==> src/rtl/fir_sched_pkg.sv <==
// Shared types, default sizes and ring-pointer helpers for the FIR channel scheduler.
package fir_sched_pkg;

  localparam int NCH_DEF     = 3;
  localparam int NTAPS_DEF   = 33;
  localparam int DW_DEF      = 24;
  localparam int MAC_LAT_DEF = 2;

  localparam int CH_W  = $clog2(NCH_DEF);
  localparam int PTR_W = $clog2(NTAPS_DEF);

  typedef enum logic [2:0] {
    ST_FLUSH = 3'd0,
    ST_IDLE  = 3'd1,
    ST_WRITE = 3'd2,
    ST_RUN   = 3'd3,
    ST_DRAIN = 3'd4,
    ST_DONE  = 3'd5
  } state_t;

  function automatic logic [PTR_W-1:0] ring_inc(input logic [PTR_W-1:0] p, input int depth);
    if (int'(p) == depth - 1) begin
      return {PTR_W{1'b0}};
    end else begin
      return p + 1'b1;
    end
  endfunction

  // Tap k of a write at p lives k entries behind it on the ring.
  function automatic logic [PTR_W-1:0] ring_sub(input logic [PTR_W-1:0] p,
                                                input logic [PTR_W-1:0] k,
                                                input int depth);
    if (p >= k) begin
      return p - k;
    end else begin
      return PTR_W'(int'(p) + depth - int'(k));
    end
  endfunction

endpackage

==> src/rtl/fir_rr_arbiter.sv <==
// Round-robin grant over the pending vector; search starts one past the last winner.
module fir_rr_arbiter
  import fir_sched_pkg::*;
#(
  parameter int NCH = NCH_DEF
) (
  input  logic            clk,
  input  logic            rst_n,
  input  logic [NCH-1:0]  pending,
  input  logic            advance,
  output logic            grant_valid,
  output logic [CH_W-1:0] grant_idx
);

  logic [CH_W-1:0] start_r;
  logic [CH_W-1:0] idx_s;

  // First pending channel found walking up from start_r with wrap.
  always_comb begin
    grant_valid = 1'b0;
    grant_idx   = {CH_W{1'b0}};
    idx_s       = {CH_W{1'b0}};
    for (int i = 0; i < NCH; i++) begin
      idx_s = CH_W'((int'(start_r) + i) % NCH);
      if (!grant_valid && pending[idx_s]) begin
        grant_valid = 1'b1;
        grant_idx   = idx_s;
      end else begin
        grant_idx = grant_idx;
      end
    end
  end

  // Move the search origin past the channel just granted.
  always_ff @(posedge clk or negedge rst_n) begin
    if (!rst_n) begin
      start_r <= {CH_W{1'b0}};
    end else if (advance) begin
      start_r <= (int'(grant_idx) == NCH - 1) ? {CH_W{1'b0}} : grant_idx + 1'b1;
    end else begin
      start_r <= start_r;
    end
  end

endmodule

==> src/rtl/fir_channel_scheduler.sv <==
// Control sequencer sharing one MAC datapath across NCH FIR channels:
// capture, arbitrate, write delay line, step taps, flag results.
module fir_channel_scheduler
  import fir_sched_pkg::*;
#(
  parameter int NCH     = NCH_DEF,
  parameter int NTAPS   = NTAPS_DEF,
  parameter int DW      = DW_DEF,
  parameter int MAC_LAT = MAC_LAT_DEF
) (
  input  logic              clk,
  input  logic              reset,
  input  logic [NCH-1:0]    in_valid,
  input  logic [NCH*DW-1:0] in_data,
  output logic [NCH-1:0]    in_ready,
  output logic              dl_wr_en,
  output logic [CH_W-1:0]   dl_wr_ch,
  output logic [PTR_W-1:0]  dl_wr_ptr,
  output logic [DW-1:0]     dl_wr_data,
  output logic [PTR_W-1:0]  dl_rd_ptr,
  output logic [PTR_W-1:0]  coef_addr,
  output logic [CH_W-1:0]   ch_sel,
  output logic              mac_clr,
  output logic              mac_en,
  output logic              mac_last,
  output logic              out_valid,
  output logic [CH_W-1:0]   out_ch,
  output logic [NCH-1:0]    overrun,
  output logic              busy
);

  localparam int DRW = $clog2(MAC_LAT + 1);

  state_t           state_r, state_nx;
  logic             started_r;
  logic [CH_W-1:0]  flush_ch_r, ch_r;
  logic [PTR_W-1:0] flush_ptr_r, tap_r, wptr_r;
  logic [DRW-1:0]   drain_r;
  logic [PTR_W-1:0] head_r [NCH];
  logic [DW-1:0]    pdata_r [NCH];
  logic [NCH-1:0]   pend_r, overrun_r;
  logic             grant_valid, arb_adv;
  logic [CH_W-1:0]  grant_idx;
  logic             flush_last_s, tap_last_s, drain_last_s;

  assign flush_last_s = (int'(flush_ch_r) == NCH - 1) && (int'(flush_ptr_r) == NTAPS - 1);
  assign tap_last_s   = (int'(tap_r) == NTAPS - 1);
  assign drain_last_s = (int'(drain_r) == MAC_LAT - 1);
  assign in_ready     = (state_r == ST_FLUSH) ? {NCH{1'b0}} : ~pend_r;
  assign overrun      = overrun_r;
  assign busy         = (state_r != ST_IDLE);

  fir_rr_arbiter #(.NCH(NCH)) u_arb (
    .clk        (clk),
    .rst_n      (reset),
    .pending    (pend_r),
    .advance    (arb_adv),
    .grant_valid(grant_valid),
    .grant_idx  (grant_idx)
  );

  // State register.
  always_ff @(posedge clk or negedge reset) begin
    if (!reset) begin
      state_r <= ST_FLUSH;
    end else begin
      state_r <= state_nx;
    end
  end

  // Next state and datapath controls, decoded from registered state only.
  always_comb begin
    state_nx   = state_r;
    dl_wr_en   = 1'b0;
    dl_wr_ch   = {CH_W{1'b0}};
    dl_wr_ptr  = {PTR_W{1'b0}};
    dl_wr_data = {DW{1'b0}};
    dl_rd_ptr  = {PTR_W{1'b0}};
    coef_addr  = {PTR_W{1'b0}};
    ch_sel     = {CH_W{1'b0}};
    mac_clr    = 1'b0;
    mac_en     = 1'b0;
    mac_last   = 1'b0;
    out_valid  = 1'b0;
    out_ch     = {CH_W{1'b0}};
    arb_adv    = 1'b0;
    case (state_r)
      ST_FLUSH: begin
        // started_r keeps the write strobe low while reset is held.
        if (started_r) begin
          dl_wr_en  = 1'b1;
          dl_wr_ch  = flush_ch_r;
          dl_wr_ptr = flush_ptr_r;
          state_nx  = flush_last_s ? ST_IDLE : ST_FLUSH;
        end else begin
          state_nx = ST_FLUSH;
        end
      end
      ST_IDLE: begin
        if (grant_valid) begin
          arb_adv  = 1'b1;
          state_nx = ST_WRITE;
        end else begin
          state_nx = ST_IDLE;
        end
      end
      ST_WRITE: begin
        ch_sel     = ch_r;
        dl_wr_en   = 1'b1;
        dl_wr_ch   = ch_r;
        dl_wr_ptr  = head_r[ch_r];
        dl_wr_data = pdata_r[ch_r];
        state_nx   = ST_RUN;
      end
      ST_RUN: begin
        ch_sel    = ch_r;
        mac_en    = 1'b1;
        coef_addr = tap_r;
        dl_rd_ptr = ring_sub(wptr_r, tap_r, NTAPS);
        mac_clr   = (tap_r == {PTR_W{1'b0}});
        mac_last  = tap_last_s;
        state_nx  = tap_last_s ? ST_DRAIN : ST_RUN;
      end
      ST_DRAIN: begin
        ch_sel   = ch_r;
        state_nx = drain_last_s ? ST_DONE : ST_DRAIN;
      end
      ST_DONE: begin
        ch_sel    = ch_r;
        out_valid = 1'b1;
        out_ch    = ch_r;
        state_nx  = ST_IDLE;
      end
      default: begin
        state_nx = ST_FLUSH;
      end
    endcase
  end

  // Flush walker, granted channel, write pointer, tap and drain counters.
  always_ff @(posedge clk or negedge reset) begin
    if (!reset) begin
      started_r   <= 1'b0;
      flush_ch_r  <= {CH_W{1'b0}};
      flush_ptr_r <= {PTR_W{1'b0}};
      ch_r        <= {CH_W{1'b0}};
      wptr_r      <= {PTR_W{1'b0}};
      tap_r       <= {PTR_W{1'b0}};
      drain_r     <= {DRW{1'b0}};
    end else begin
      started_r <= 1'b1;
      case (state_r)
        ST_FLUSH: begin
          if (started_r && int'(flush_ptr_r) == NTAPS - 1) begin
            flush_ptr_r <= {PTR_W{1'b0}};
            flush_ch_r  <= flush_ch_r + 1'b1;
          end else if (started_r) begin
            flush_ptr_r <= flush_ptr_r + 1'b1;
          end else begin
            flush_ptr_r <= flush_ptr_r;
          end
        end
        ST_IDLE: begin
          ch_r <= grant_valid ? grant_idx : ch_r;
        end
        ST_WRITE: begin
          wptr_r <= head_r[ch_r];
          tap_r  <= {PTR_W{1'b0}};
        end
        ST_RUN: begin
          tap_r   <= tap_r + 1'b1;
          drain_r <= {DRW{1'b0}};
        end
        ST_DRAIN: begin
          drain_r <= drain_r + 1'b1;
        end
        default: begin
          tap_r <= tap_r;
        end
      endcase
    end
  end

  // Per-channel sample capture, head pointers and sticky overrun.
  always_ff @(posedge clk or negedge reset) begin
    if (!reset) begin
      pend_r    <= {NCH{1'b0}};
      overrun_r <= {NCH{1'b0}};
      for (int c = 0; c < NCH; c++) begin
        head_r[c]  <= {PTR_W{1'b0}};
        pdata_r[c] <= {DW{1'b0}};
      end
    end else begin
      for (int c = 0; c < NCH; c++) begin
        if (state_r == ST_WRITE && ch_r == CH_W'(c)) begin
          pend_r[c] <= 1'b0;
          head_r[c] <= ring_inc(head_r[c], NTAPS);
        end else if (in_valid[c] && in_ready[c]) begin
          pend_r[c]  <= 1'b1;
          pdata_r[c] <= in_data[c*DW +: DW];
        end else begin
          pend_r[c] <= pend_r[c];
        end
        if (in_valid[c] && pend_r[c]) begin
          overrun_r[c] <= 1'b1;
        end else begin
          overrun_r[c] <= overrun_r[c];
        end
      end
    end
  end

endmodule

==> config.mk <==
export PLATFORM = asap7
export DESIGN_NAME = fir_channel_scheduler
export DESIGN_NICKNAME = d
export VERILOG_FILES = /design/src/rtl/fir_sched_pkg.sv /design/src/rtl/fir_rr_arbiter.sv /design/src/rtl/fir_channel_scheduler.sv
export SDC_FILE = /design/constraint.sdc
export NUM_CORES = 1
export LEC_CHECK = 0
export BUFFER_PORTS_ARGS = -buffer_cell BUFx2_ASAP7_75t_R
export CORE_ASPECT_RATIO = 1.75
export CORE_MARGIN = 0.5
export CORE_UTILIZATION = 58
export CORNER = BC
export CTS_BUF_LIST = BUFx16f_ASAP7_75t_R
export CTS_CLUSTER_DIAMETER = 20
export CTS_CLUSTER_SIZE = 16
export DETAILED_ROUTE_END_ITERATION = 10
export PLACE_DENSITY = 0.83
export SLEW_MARGIN = 5
export SYNTH_ARGS = -nofsm -noshare
export SYNTH_HDL_FRONTEND = slang
export SYNTH_SLANG_ARGS = --single-unit
export TNS_END_PERCENT = 1
==> constraint.sdc <==
# times in ps, capacitances in fF
create_clock -name clk -period 290 [get_ports clk]
set_input_delay 29 -clock clk [delete_from_list [all_inputs] [get_ports clk]]
set_output_delay 29 -clock clk [all_outputs]
set_load 1 [all_outputs]
==> impl_metrics.tcl, run 1 <==
set metrics [dict create \
    net-switching-power_uw 397 \
    start_kind "flop" \
    nets 1175 \
    h-tree-depth 4 \
    fillers 823 \
    arrival_ps 264 \
    dieArea_um2 211 \
    fmax_mhz 3410 \
    grt_usage 0.138 \
    tritoncts "done" \
    die_h_um 18.8 \
    root_buffer "BUFx16f" \
    synth_cell_types 39 \
    cp.required_ps 261 \
    coreArea_um2 178 \
    switching_share 0.258 \
    area_growth_pct 29.0 \
    ys_ff_latch 125 \
    grt_pass1_wl_um 3710 \
    clock_skew_ps 5.30 \
    place_area_um2 124 \
    drtIter0Drc 188 \
    cts_made_buffers 17 \
    r2r_slack_ps 36 \
    timing.final.crit_period_ps 293 \
    yosysSeqAreaShare 0.449 \
    ys.flop_type "DFFASRHQNx1" \
    drc_errors 0 \
    final-hold-violation-count 0 \
    comb_power_share 0.098 \
    leakagePower_nw 81.6 \
    post-place-ws_ps 20.2 \
    setup_ws_ps -2.85 \
    drive_gt1_frac 0.379 \
    tightest_slew_ps 147 \
    setup_viol 2 \
    start_util 0.592 \
    setup_tns_ps -3.25 \
    post-route-period-util 1.01 \
    r2r-end "pdata_r[21]" \
    overflow 0 \
    syn_area_um2 106 \
    grt_max_degree 54 \
    clock_latency_ps 46 \
    clkPwrFrac 0.553 \
    yosysWarnings 1 \
    syn-instance-count 751 \
    cts_max_path_buffers 2 \
    rows 65 \
    slew_violations 0 \
    design_area_um2 136 \
    drv_cap 0 \
    routed_wl_um 2270 \
    reg2reg_depth 6 \
    min_path_type "in -> async" \
    io_buffers 136 \
    async_flop_share 1.00 \
    violations "setup timing" \
    p_int_mw 1.14 \
    place_hpwl_um 1630 \
    cts_sinks 125 \
    reg2reg_from "ch_r[1]" \
    vias_per_cell 6.47 \
    cp-end-kind "primary output" \
    grt_pass1_vias 7782 \
    gp_congestion 0.568 \
    avgRoutedWirePerCell_um 1.84 \
    syn_area_per_cell_um2 0.141 \
    rsz0062_at_grt "true" \
    pin_count 137 \
    vias 7985 \
    ant_nets 0 \
    ir_drop_v 0.00659 \
    path_clk_slew_ps 10 \
    firstDrtPassIters 4 \
    critPathMaxFanout 4 \
    die_x_um 11.2 \
    status "complete, but fails checks" \
    relSlewSlack 0.540 \
    antenna_cells 0 \
    path_class "reg -> out" \
    seqPwrFrac 0.349 \
    cellPowerDensity_nw_per_um2 11300 \
]
cell families (layout without fill, tap and decap cells):
| kind of cell | Yosys count | count (layout) | share of synthesized area |
|---|---|---|---|
| other cells | 1 | 126 | 0.000414 |
| fa+ha+maj | 6 | 6 | 0.0116 |
| xor+xnor | 29 | 29 | 0.0441 |
| flops | 125 | 125 | 0.449 |
| buf+inv | 126 | 353 | 0.0688 |
| simple gates | 253 | 253 | 0.217 |
| compound gates | 211 | 212 | 0.209 |
per-stage QoR:
stage	total power [mW]	hold WS [ps]	cells	util
3_5_place_dp	0.672	43.2	1121	0.694
6_report	1.54	4.34	1234	0.764
3_3_place_gp	0.671	43.0	1121	0.694
5_1_grt	1.57	3.47	1234	0.764
4_1_cts	1.54	2.03	1234	0.764
2_1_floorplan	0.616	12.1	876	-
final cells by class:
cell class,count,area [um^2],share of cell area
inverter,78,3.48,0.0256
sequential,125,47.4,0.348
clock inverter,14,0.816,0.00600
clock buffer,17,5.45,0.0401
tap,130,3.79,0.0278
multi-input combinational,500,51.1,0.375
tie,126,5.51,0.0405
timing repair buffer,244,18.6,0.137
cells in the final DEF, fill, tap and decap left out, types with 3 or more instances in the layout:
cell and n:
BUFx2 209, AND2x2 26, OR2x2 3, NOR2x1 114, OA21x2 39, OR4x1 6, FAx1 6, AO32x1 3
NAND2x1 48, INVx2 9, AND3x1 18, INVx1 78, OAI21x1 15, AND5x1 5, OA211x2 34, XNOR2x2 18
AO21x1 99, BUFx3 29, OAI22x1 5, OR3x1 17, AOI21x1 5, AND4x1 5, INVx3 5, XOR2x2 11
BUFx6f 6, OR5x1 7, TIEHIx1 126, BUFx16f 17, DFFASRHQNx1 125
repair_timing:
action / in CTS / in global routing
gates resized for setup: 2 / 2
setup buffers: 6 / 0
hold buffers: 75 / 0
gates cloned: 1 / 0
pin swaps: 7 / 1
hold endpoints to repair: 80 / 0
setup endpoints to repair: 6 / 24
power groups by stage:
stage | sequential, mW | combinational [mW] | clock (mW)
after CTS | 0.537 | 0.150 | 0.854
after global placement | 0.544 | 0.127 | 0
after floorplan | 0.542 | 0.0736 | 0
after detailed placement | 0.545 | 0.128 | 0
after global routing | 0.537 | 0.159 | 0.878
final | 0.537 | 0.151 | 0.852
worst max-delay path: stages, from the launching register on:
cell         delay [ps]
DFFASRHQNx1          49
XNOR2x2              30
OR3x1                24
FAx1                 30
FAx1                 20
XOR2x2               28
OA22x2               17
NOR2x1                7
BUFx3                14
cell usage after synthesis, types with 2 or more instances:
master	instances	share of area
AO31x2	2	0.0044
AND3x1	19	0.016
AO21x1	99	0.082
OA21x2	39	0.038
INVx1	75	0.031
NAND2x1	49	0.041
BUFx6f	2	0.0028
FAx1	6	0.012
OA222x2	2	0.0033
AOI211x1	2	0.0033
BUFx3	10	0.0083
OAI21x1	14	0.015
XNOR2x2	18	0.027
AO32x1	3	0.0033
NOR2x1	114	0.094
OAI22x1	5	0.0069
OR4x1	6	0.0058
BUFx2	36	0.025
AND4x1	5	0.0048
AOI21x1	5	0.0055
AND2x2	26	0.022
XOR2x2	11	0.017
OR3x1	17	0.014
OR2x2	3	0.0025
OA211x2	34	0.038
AND5x1	5	0.0055
DFFASRHQNx1	125	0.45
OR5x1	7	0.0077
INVx2	2	0.0011
layer usage:
layer	GRT usage	vias up	wire (um)
M1	-	3050	-
M4	0.0284	88	199
M2	0.266	4287	633
M3	0.333	560	1370
M5	0.0341	0	59
M7	0	-	0
M6	0	0	0
state kept, by name, summed over array words and instances (netlist names), 3 cells and up:
signal       flops
tap_r            6
head_r          18
pend_r           3
flush_ptr_r      6
pdata_r         72
overrun          3
wptr_r           6
state_r          3
how the worst max path moves through the flow:
stage / start / cells after the start / end / slack (ps)
after floorplan: wptr_r[2] / 8 / dl_rd_ptr[3] / 45
after global placement: wptr_r[2] / 9 / dl_rd_ptr[5] / 24
after detailed placement: wptr_r[2] / 9 / dl_rd_ptr[5] / 20
after CTS: tap_r[1] / 8 / dl_rd_ptr[4] / -4
after global routing: tap_r[1] / 8 / dl_rd_ptr[4] / -11
final: tap_r[1] / 8 / dl_rd_ptr[4] / -3
Note: power is estimated with default switching activity, not from simulation.
==> run 2, diff against run 1 <==
Settings changed: BUFFER_PORTS_ARGS -buffer_cell BUFx2_ASAP7_75t_R to unset, CORE_UTILIZATION 58 to 60, DONT_BUFFER_PORTS set to 1, PLACE_DENSITY 0.83 to 0.78.
==> run 2 against run 1 <==
The flow now finishes without violations. Total power shrank 0.50%. Design area shrank 3.1%. Sequential share of layout area grew 1.1 points.
==> impl_metrics.tcl, run 2 (synthesis results as in run 1) <==
set metrics [dict create \
    root_buffer "BUFx16f" \
    min_path_type "in -> async" \
    h-tree-depth 4 \
    m4WireLength_um 201 \
    grt_pass1_vias 7637 \
    cts_max_path_buffers 2 \
    arrival_ps 259 \
    path_class "reg -> out" \
    clock_latency_ps 47 \
    top_register "pdata_r" \
    path_clk_slew_ps 9 \
    area_growth_pct 25.0 \
    gp_congestion 0.598 \
    relSlewSlack 0.628 \
    cp-end-kind "primary output" \
    fmax_mhz 3480 \
    grt_max_degree 126 \
    layout_commonest_cell "BUFx2" \
    overflow 0 \
    design_area_um2 132 \
    setup_tns_ps 0 \
    cts_sinks 125 \
    drive_gt1_frac 0.345 \
    tritoncts "done" \
    io_buffers 0 \
    die_x_um 11.0 \
    die_h_um 18.5 \
    coreArea_um2 172 \
    avgRoutedWirePerCell_um 2.07 \
    timing.final.crit_period_ps 288 \
    critPathMaxFanout 5 \
    cts_made_buffers 17 \
    place_hpwl_um 1660 \
    post-route-period-util 0.992 \
    drv_cap 0 \
    vias_per_cell 6.77 \
    antenna_cells 0 \
    largest_reg_flops 72 \
    status "complete, no violations" \
    cp.required_ps 261 \
    grt_pass1_wl_um 3730 \
    nets 1114 \
    m3WireLength_um 1470 \
    tightest_slew_ps 119 \
    drtIter0Drc 192 \
    leakagePower_nw 82.0 \
    final-hold-violation-count 0 \
    drc_errors 0 \
    grt_usage 0.146 \
    ir_drop_v 0.00755 \
    place_area_um2 113 \
    ant_nets 0 \
    reg2reg_depth 7 \
    fillers 738 \
    clock_skew_ps 5.37 \
    rows 64 \
    routed_wl_um 2430 \
    start_util 0.615 \
    pin_count 137 \
    rsz0062_at_grt "true" \
    slew_violations 0 \
    layout_common_cells "BUFx2 (152), TIEHIx1 (126), DFFASRHQNx1 (125)" \
    largest_registers "pdata_r: 72 flops, head_r: 18 flops" \
    firstDrtPassIters 4 \
    post-place-ws_ps 31.6 \
    vias 7940 \
    setup_viol 0 \
    setup_ws_ps 2.29 \
    m2Wirelength_um 637 \
    start_kind "flop" \
    cellPowerDensity_nw_per_um2 11600 \
    dieArea_um2 204 \
]
## run 2: cell types whose count changed in the layout (fill, tap and decap cells not counted), sizes merged
cell,before,now
BUF,261,200
INV,92,93
## run 2: stage by stage
stage / utilization / cells / total power, mW / hold slack (ps)
2_1_floorplan: - / 876 / 0.616 / 12.1
3_3_place_gp: 0.658 / 976 / 0.622 / 20.0
3_5_place_dp: 0.658 / 976 / 0.625 / 20.0
4_1_cts: 0.761 / 1159 / 1.53 / 0.276
5_1_grt: 0.769 / 1172 / 1.56 / 5.36
6_report: 0.769 / 1172 / 1.53 / 5.05
## run 2: area by class of cell
| class | instances | area (um^2) | share of cell area |
|---|---|---|---|
| well taps | 128 | 3.73 | 0.0283 |
| clock inverters | 15 | 1.01 | 0.00762 |
| repair buffers | 183 | 14.3 | 0.109 |
| tie cells | 126 | 5.51 | 0.0418 |
| flip-flops and latches | 125 | 47.4 | 0.359 |
| multi-input cells | 500 | 51.0 | 0.387 |
| inverters | 78 | 3.50 | 0.0265 |
| clock buffers | 17 | 5.45 | 0.0413 |
## run 2: worst paths after layout
path | from | end | slack [ps]
max | tap_r[1] | dl_rd_ptr[4] | 2
min | reset | pdata_r[37] | 5
max reg2reg | ch_r[1] | pdata_r[68] | 25
min reg2reg | flush_ptr_r[0] | flush_ptr_r[0] | 44
max in group asynchronous | reset | pend_r[2] | 208
min in group clk | in_data[50] | pdata_r[2] | 6
## run 2: metal layers
metal,vias to the layer above,GRT usage,part of all wire
M1,2929,-,-
M5,0,0.0504,0.048
M2,4336,0.245,0.26
M7,-,0,0
M4,102,0.0362,0.083
M6,0,0,0
M3,573,0.365,0.61
## run 2: what timing repair did
action | in CTS | in global routing
hold buffers | 150 | 3
setup endpoints to repair | 6 | 7
hold endpoints to repair | 203 | 26
pin swaps | 1 | 6
gates cloned | 1 | 0
setup buffers | 0 | 9
## run 2: worst max-delay path, cell delays in order (launching register included)
cell         delay [ps]
DFFASRHQNx1          54
XNOR2x2              32
OR3x1                24
FAx1                 30
FAx1                 20
XOR2x2               28
OA22x2               17
NOR2x1                8
## run 2: where the power goes
part / leakage (nW) / internal [mW] / total, mW / switching, mW
clock network: 6.18 / 0.555 / 0.873 / 0.319
registers: 14.8 / 0.512 / 0.537 / 0.0243
logic: 61.1 / 0.0589 / 0.122 / 0.0626
total: 82.0 / 1.13 / 1.53 / 0.406
==> run 3, diff against run 2 <==
Settings changed: ABC_AREA set to 1.
==> run 3 against run 2 <==
Sequential power fell by 7.4%. First-iteration DRC count is 13% lower. Critical path depth is 2 higher. Die area up 1.4%. Wire length fell by 3.3%. Cell count increased by 0.68%. Combinational power increased by 16%. Largest cell class unchanged. Largest power group unchanged.
==> impl_metrics.tcl, run 3 <==
set metrics [dict create \
    top_register "pdata_r" \
    min-delay-start "in_data[47]" \
    post-route-period-util 0.999 \
    clock_latency_ps 46 \
    cts_sinks 125 \
    ys_ff_latch 125 \
    dp.cells 1006 \
    cp-end-kind "primary output" \
    layout_common_cells "BUFx2 (128), TIEHIx1 (126), DFFASRHQNx1 (125)" \
    async_flop_share 1.00 \
    path_class "reg -> out" \
    avgRoutedWirePerCell_um 1.99 \
    grt_pass1_wl_um 3760 \
    root_buffer "BUFx16f" \
    ys.flop_type "DFFASRHQNx1" \
    drtIter0Drc 168 \
    layout_commonest_cell "BUFx2" \
    synth_commonest_cells "DFFASRHQNx1 (125), INVx1 (108), AO21x1 (87)" \
    vias 8004 \
    largest_reg_flops 72 \
    path_clk_slew_ps 9 \
    grt_usage 0.143 \
    coreArea_um2 176 \
    synth_area_leaders "DFFASRHQNx1 (44%), AO21x1 (7.1%), NOR2x1 (6.8%)" \
    dieArea_um2 207 \
    final-hold-violation-count 0 \
    grt_pass1_vias 7850 \
    nets 1120 \
    syn-instance-count 770 \
    hold_slack_ps 4.91 \
    fin_cells 1180 \
    arrival_ps 261 \
    tritoncts "done" \
    cp.required_ps 261 \
    routed_wl_um 2350 \
    leakagePower_nw 81.1 \
    firstDrtPassIters 6 \
    h-tree-depth 4 \
    grt_max_degree 126 \
    largest_registers "pdata_r: 72 flops, head_r: 18 flops" \
    cp_top_family "adder cells" \
    worst-path-buf-inv 2 \
    relSlewSlack 0.454 \
    drive_gt1_frac 0.271 \
    yosysSeqAreaShare 0.442 \
    ant_nets 0 \
    start_util 0.608 \
    antenna_cells 0 \
    area_growth_pct 23.5 \
    setup_viol 0 \
    ir_drop_v 0.00689 \
    die_x_um 11.1 \
    drc_errors 0 \
    drv_cap 0 \
    yosysWarnings 1 \
    slew_violations 0 \
    place_area_um2 115 \
    overflow 0 \
    io_buffers 0 \
    yosysMostFrequentCell "DFFASRHQNx1" \
    cellPowerDensity_nw_per_um2 11600 \
    status "complete, no violations" \
    syn_area_per_cell_um2 0.139 \
    slowest_delay_ps 45 \
    design_area_um2 132 \
    multiInputGateArea_um2 50.8 \
    place_hpwl_um 1640 \
    setup_tns_ps 0 \
    die_h_um 18.7 \
    critPathMaxFanout 2 \
    fmax_mhz 3450 \
    synth_top_area_frac 0.442 \
    worstPathCellList "INVx1 -> BUFx3 -> NOR2x2 -> OR2x2 -> NAND2x1 -> FAx1 -> FAx1 -> NAND2x1 -> AND3x1" \
    cts_max_path_buffers 2 \
    synth_cell_types 38 \
    rows 65 \
    seqCellArea_um2 47.4 \
    cts_made_buffers 17 \
    slowest_stage "FAx1" \
    fillers 823 \
    syn_area_um2 107 \
    rsz0062_at_grt "true" \
    timing.final.crit_period_ps 290 \
    clock_skew_ps 4.25 \
    start_kind "flop" \
    synth.largest_area_cell "DFFASRHQNx1" \
    vias_per_cell 6.78 \
    tightest_slew_ps 175 \
    totalPowerFinal_mw 1.53 \
    pin_count 137 \
    reg2reg_from "state_r[1]" \
    min_path_type "in -> reg" \
    worstSetupStartpoint "tap_r[1]" \
    gp_congestion 0.554 \
]
-- run 3: cell types whose count changed after synthesis, sizes merged, moves of 15 or more --
cell,previous run,this run
OR3,17,2
NOR2,114,86
AO32,3,28
XOR2,11,26
AND3,19,55
OAI21,14,53
OA211,34,0
OA21,39,8
INV,78,113
NAND2,49,65
-- run 3: final timing paths --
| path | depth (start not counted) | endpoint | slack (ps) |
|---|---|---|---|
| setup / recovery | 9 | dl_rd_ptr[3] | 0.4 |
| hold / removal | 3 | pdata_r[47] | 5 |
| setup reg to reg | 9 | pdata_r[18] | 25 |
| hold reg to reg | 1 | pdata_r[15] | 38 |
| max in group asynchronous | 4 | u_arb.start_r[1] | 184 |
| min in group asynchronous | 3 | tap_r[0] | 7 |
-- run 3: what timing repair did --
item | in CTS | in global routing
setup endpoints to repair | 7 | 7
setup buffers | 10 | 2
hold buffers | 128 | 1
pin swaps | 8 | 2
endpoints found under the hold margin | 200 | 8
cloned | 0 | 0
-- run 3: power by group --
| group | leakage [nW] | total [mW] | switching, mW | internal (mW) |
|---|---|---|---|---|
| combinational | 60.7 | 0.142 | 0.0743 | 0.0675 |
| sequential | 14.0 | 0.497 | 0.0215 | 0.476 |
| clock | 6.39 | 0.894 | 0.334 | 0.561 |
-- run 3: cells by family after synthesis --
group	after synthesis	share of synthesized area
simple gates	237	0.203
compound gates	214	0.210
buf+inv	154	0.0836
flops	125	0.442
xor+xnor	33	0.0494
fa+ha+maj	6	0.0114
other cells	1	0.000408
-- run 3: tightest hold or removal path, delay by kind of cell --
| family | cells | cell delay, ps |
|---|---|---|
| compound gates | 1 | 12 |
| buf+inv | 1 | 11 |
| simple gates | 1 | 11 |
-- run 3: routing by layer --
layer | vias up | global-route usage | wire length [um]
M1 | 2927 | - | -
M2 | 4332 | 0.269 | 654
M3 | 637 | 0.339 | 1370
M4 | 108 | 0.0355 | 231
M5 | 0 | 0.0465 | 94
M6 | 0 | 0 | 0
M7 | - | 0 | 0
-- run 3: final cells by class --
cell class	count	area share
Clock buffer	17	0.0412
Clock inverter	15	0.00904
Inverter	113	0.0383
Multi-Input combinational cell	490	0.384
Sequential cell	125	0.358
Tap cell	130	0.0287
Tie cell	126	0.0417
Timing Repair Buffer	164	0.0990
-- run 3: through the flow --
step / setup slack [ps] / utilization
finish: 0.366 / 0.751
global route: -7.79 / 0.751
CTS: -3.93 / 0.747
detailed placement: 31.3 / 0.651
global placement: 38.1 / 0.651
floorplan: 30.3 / -
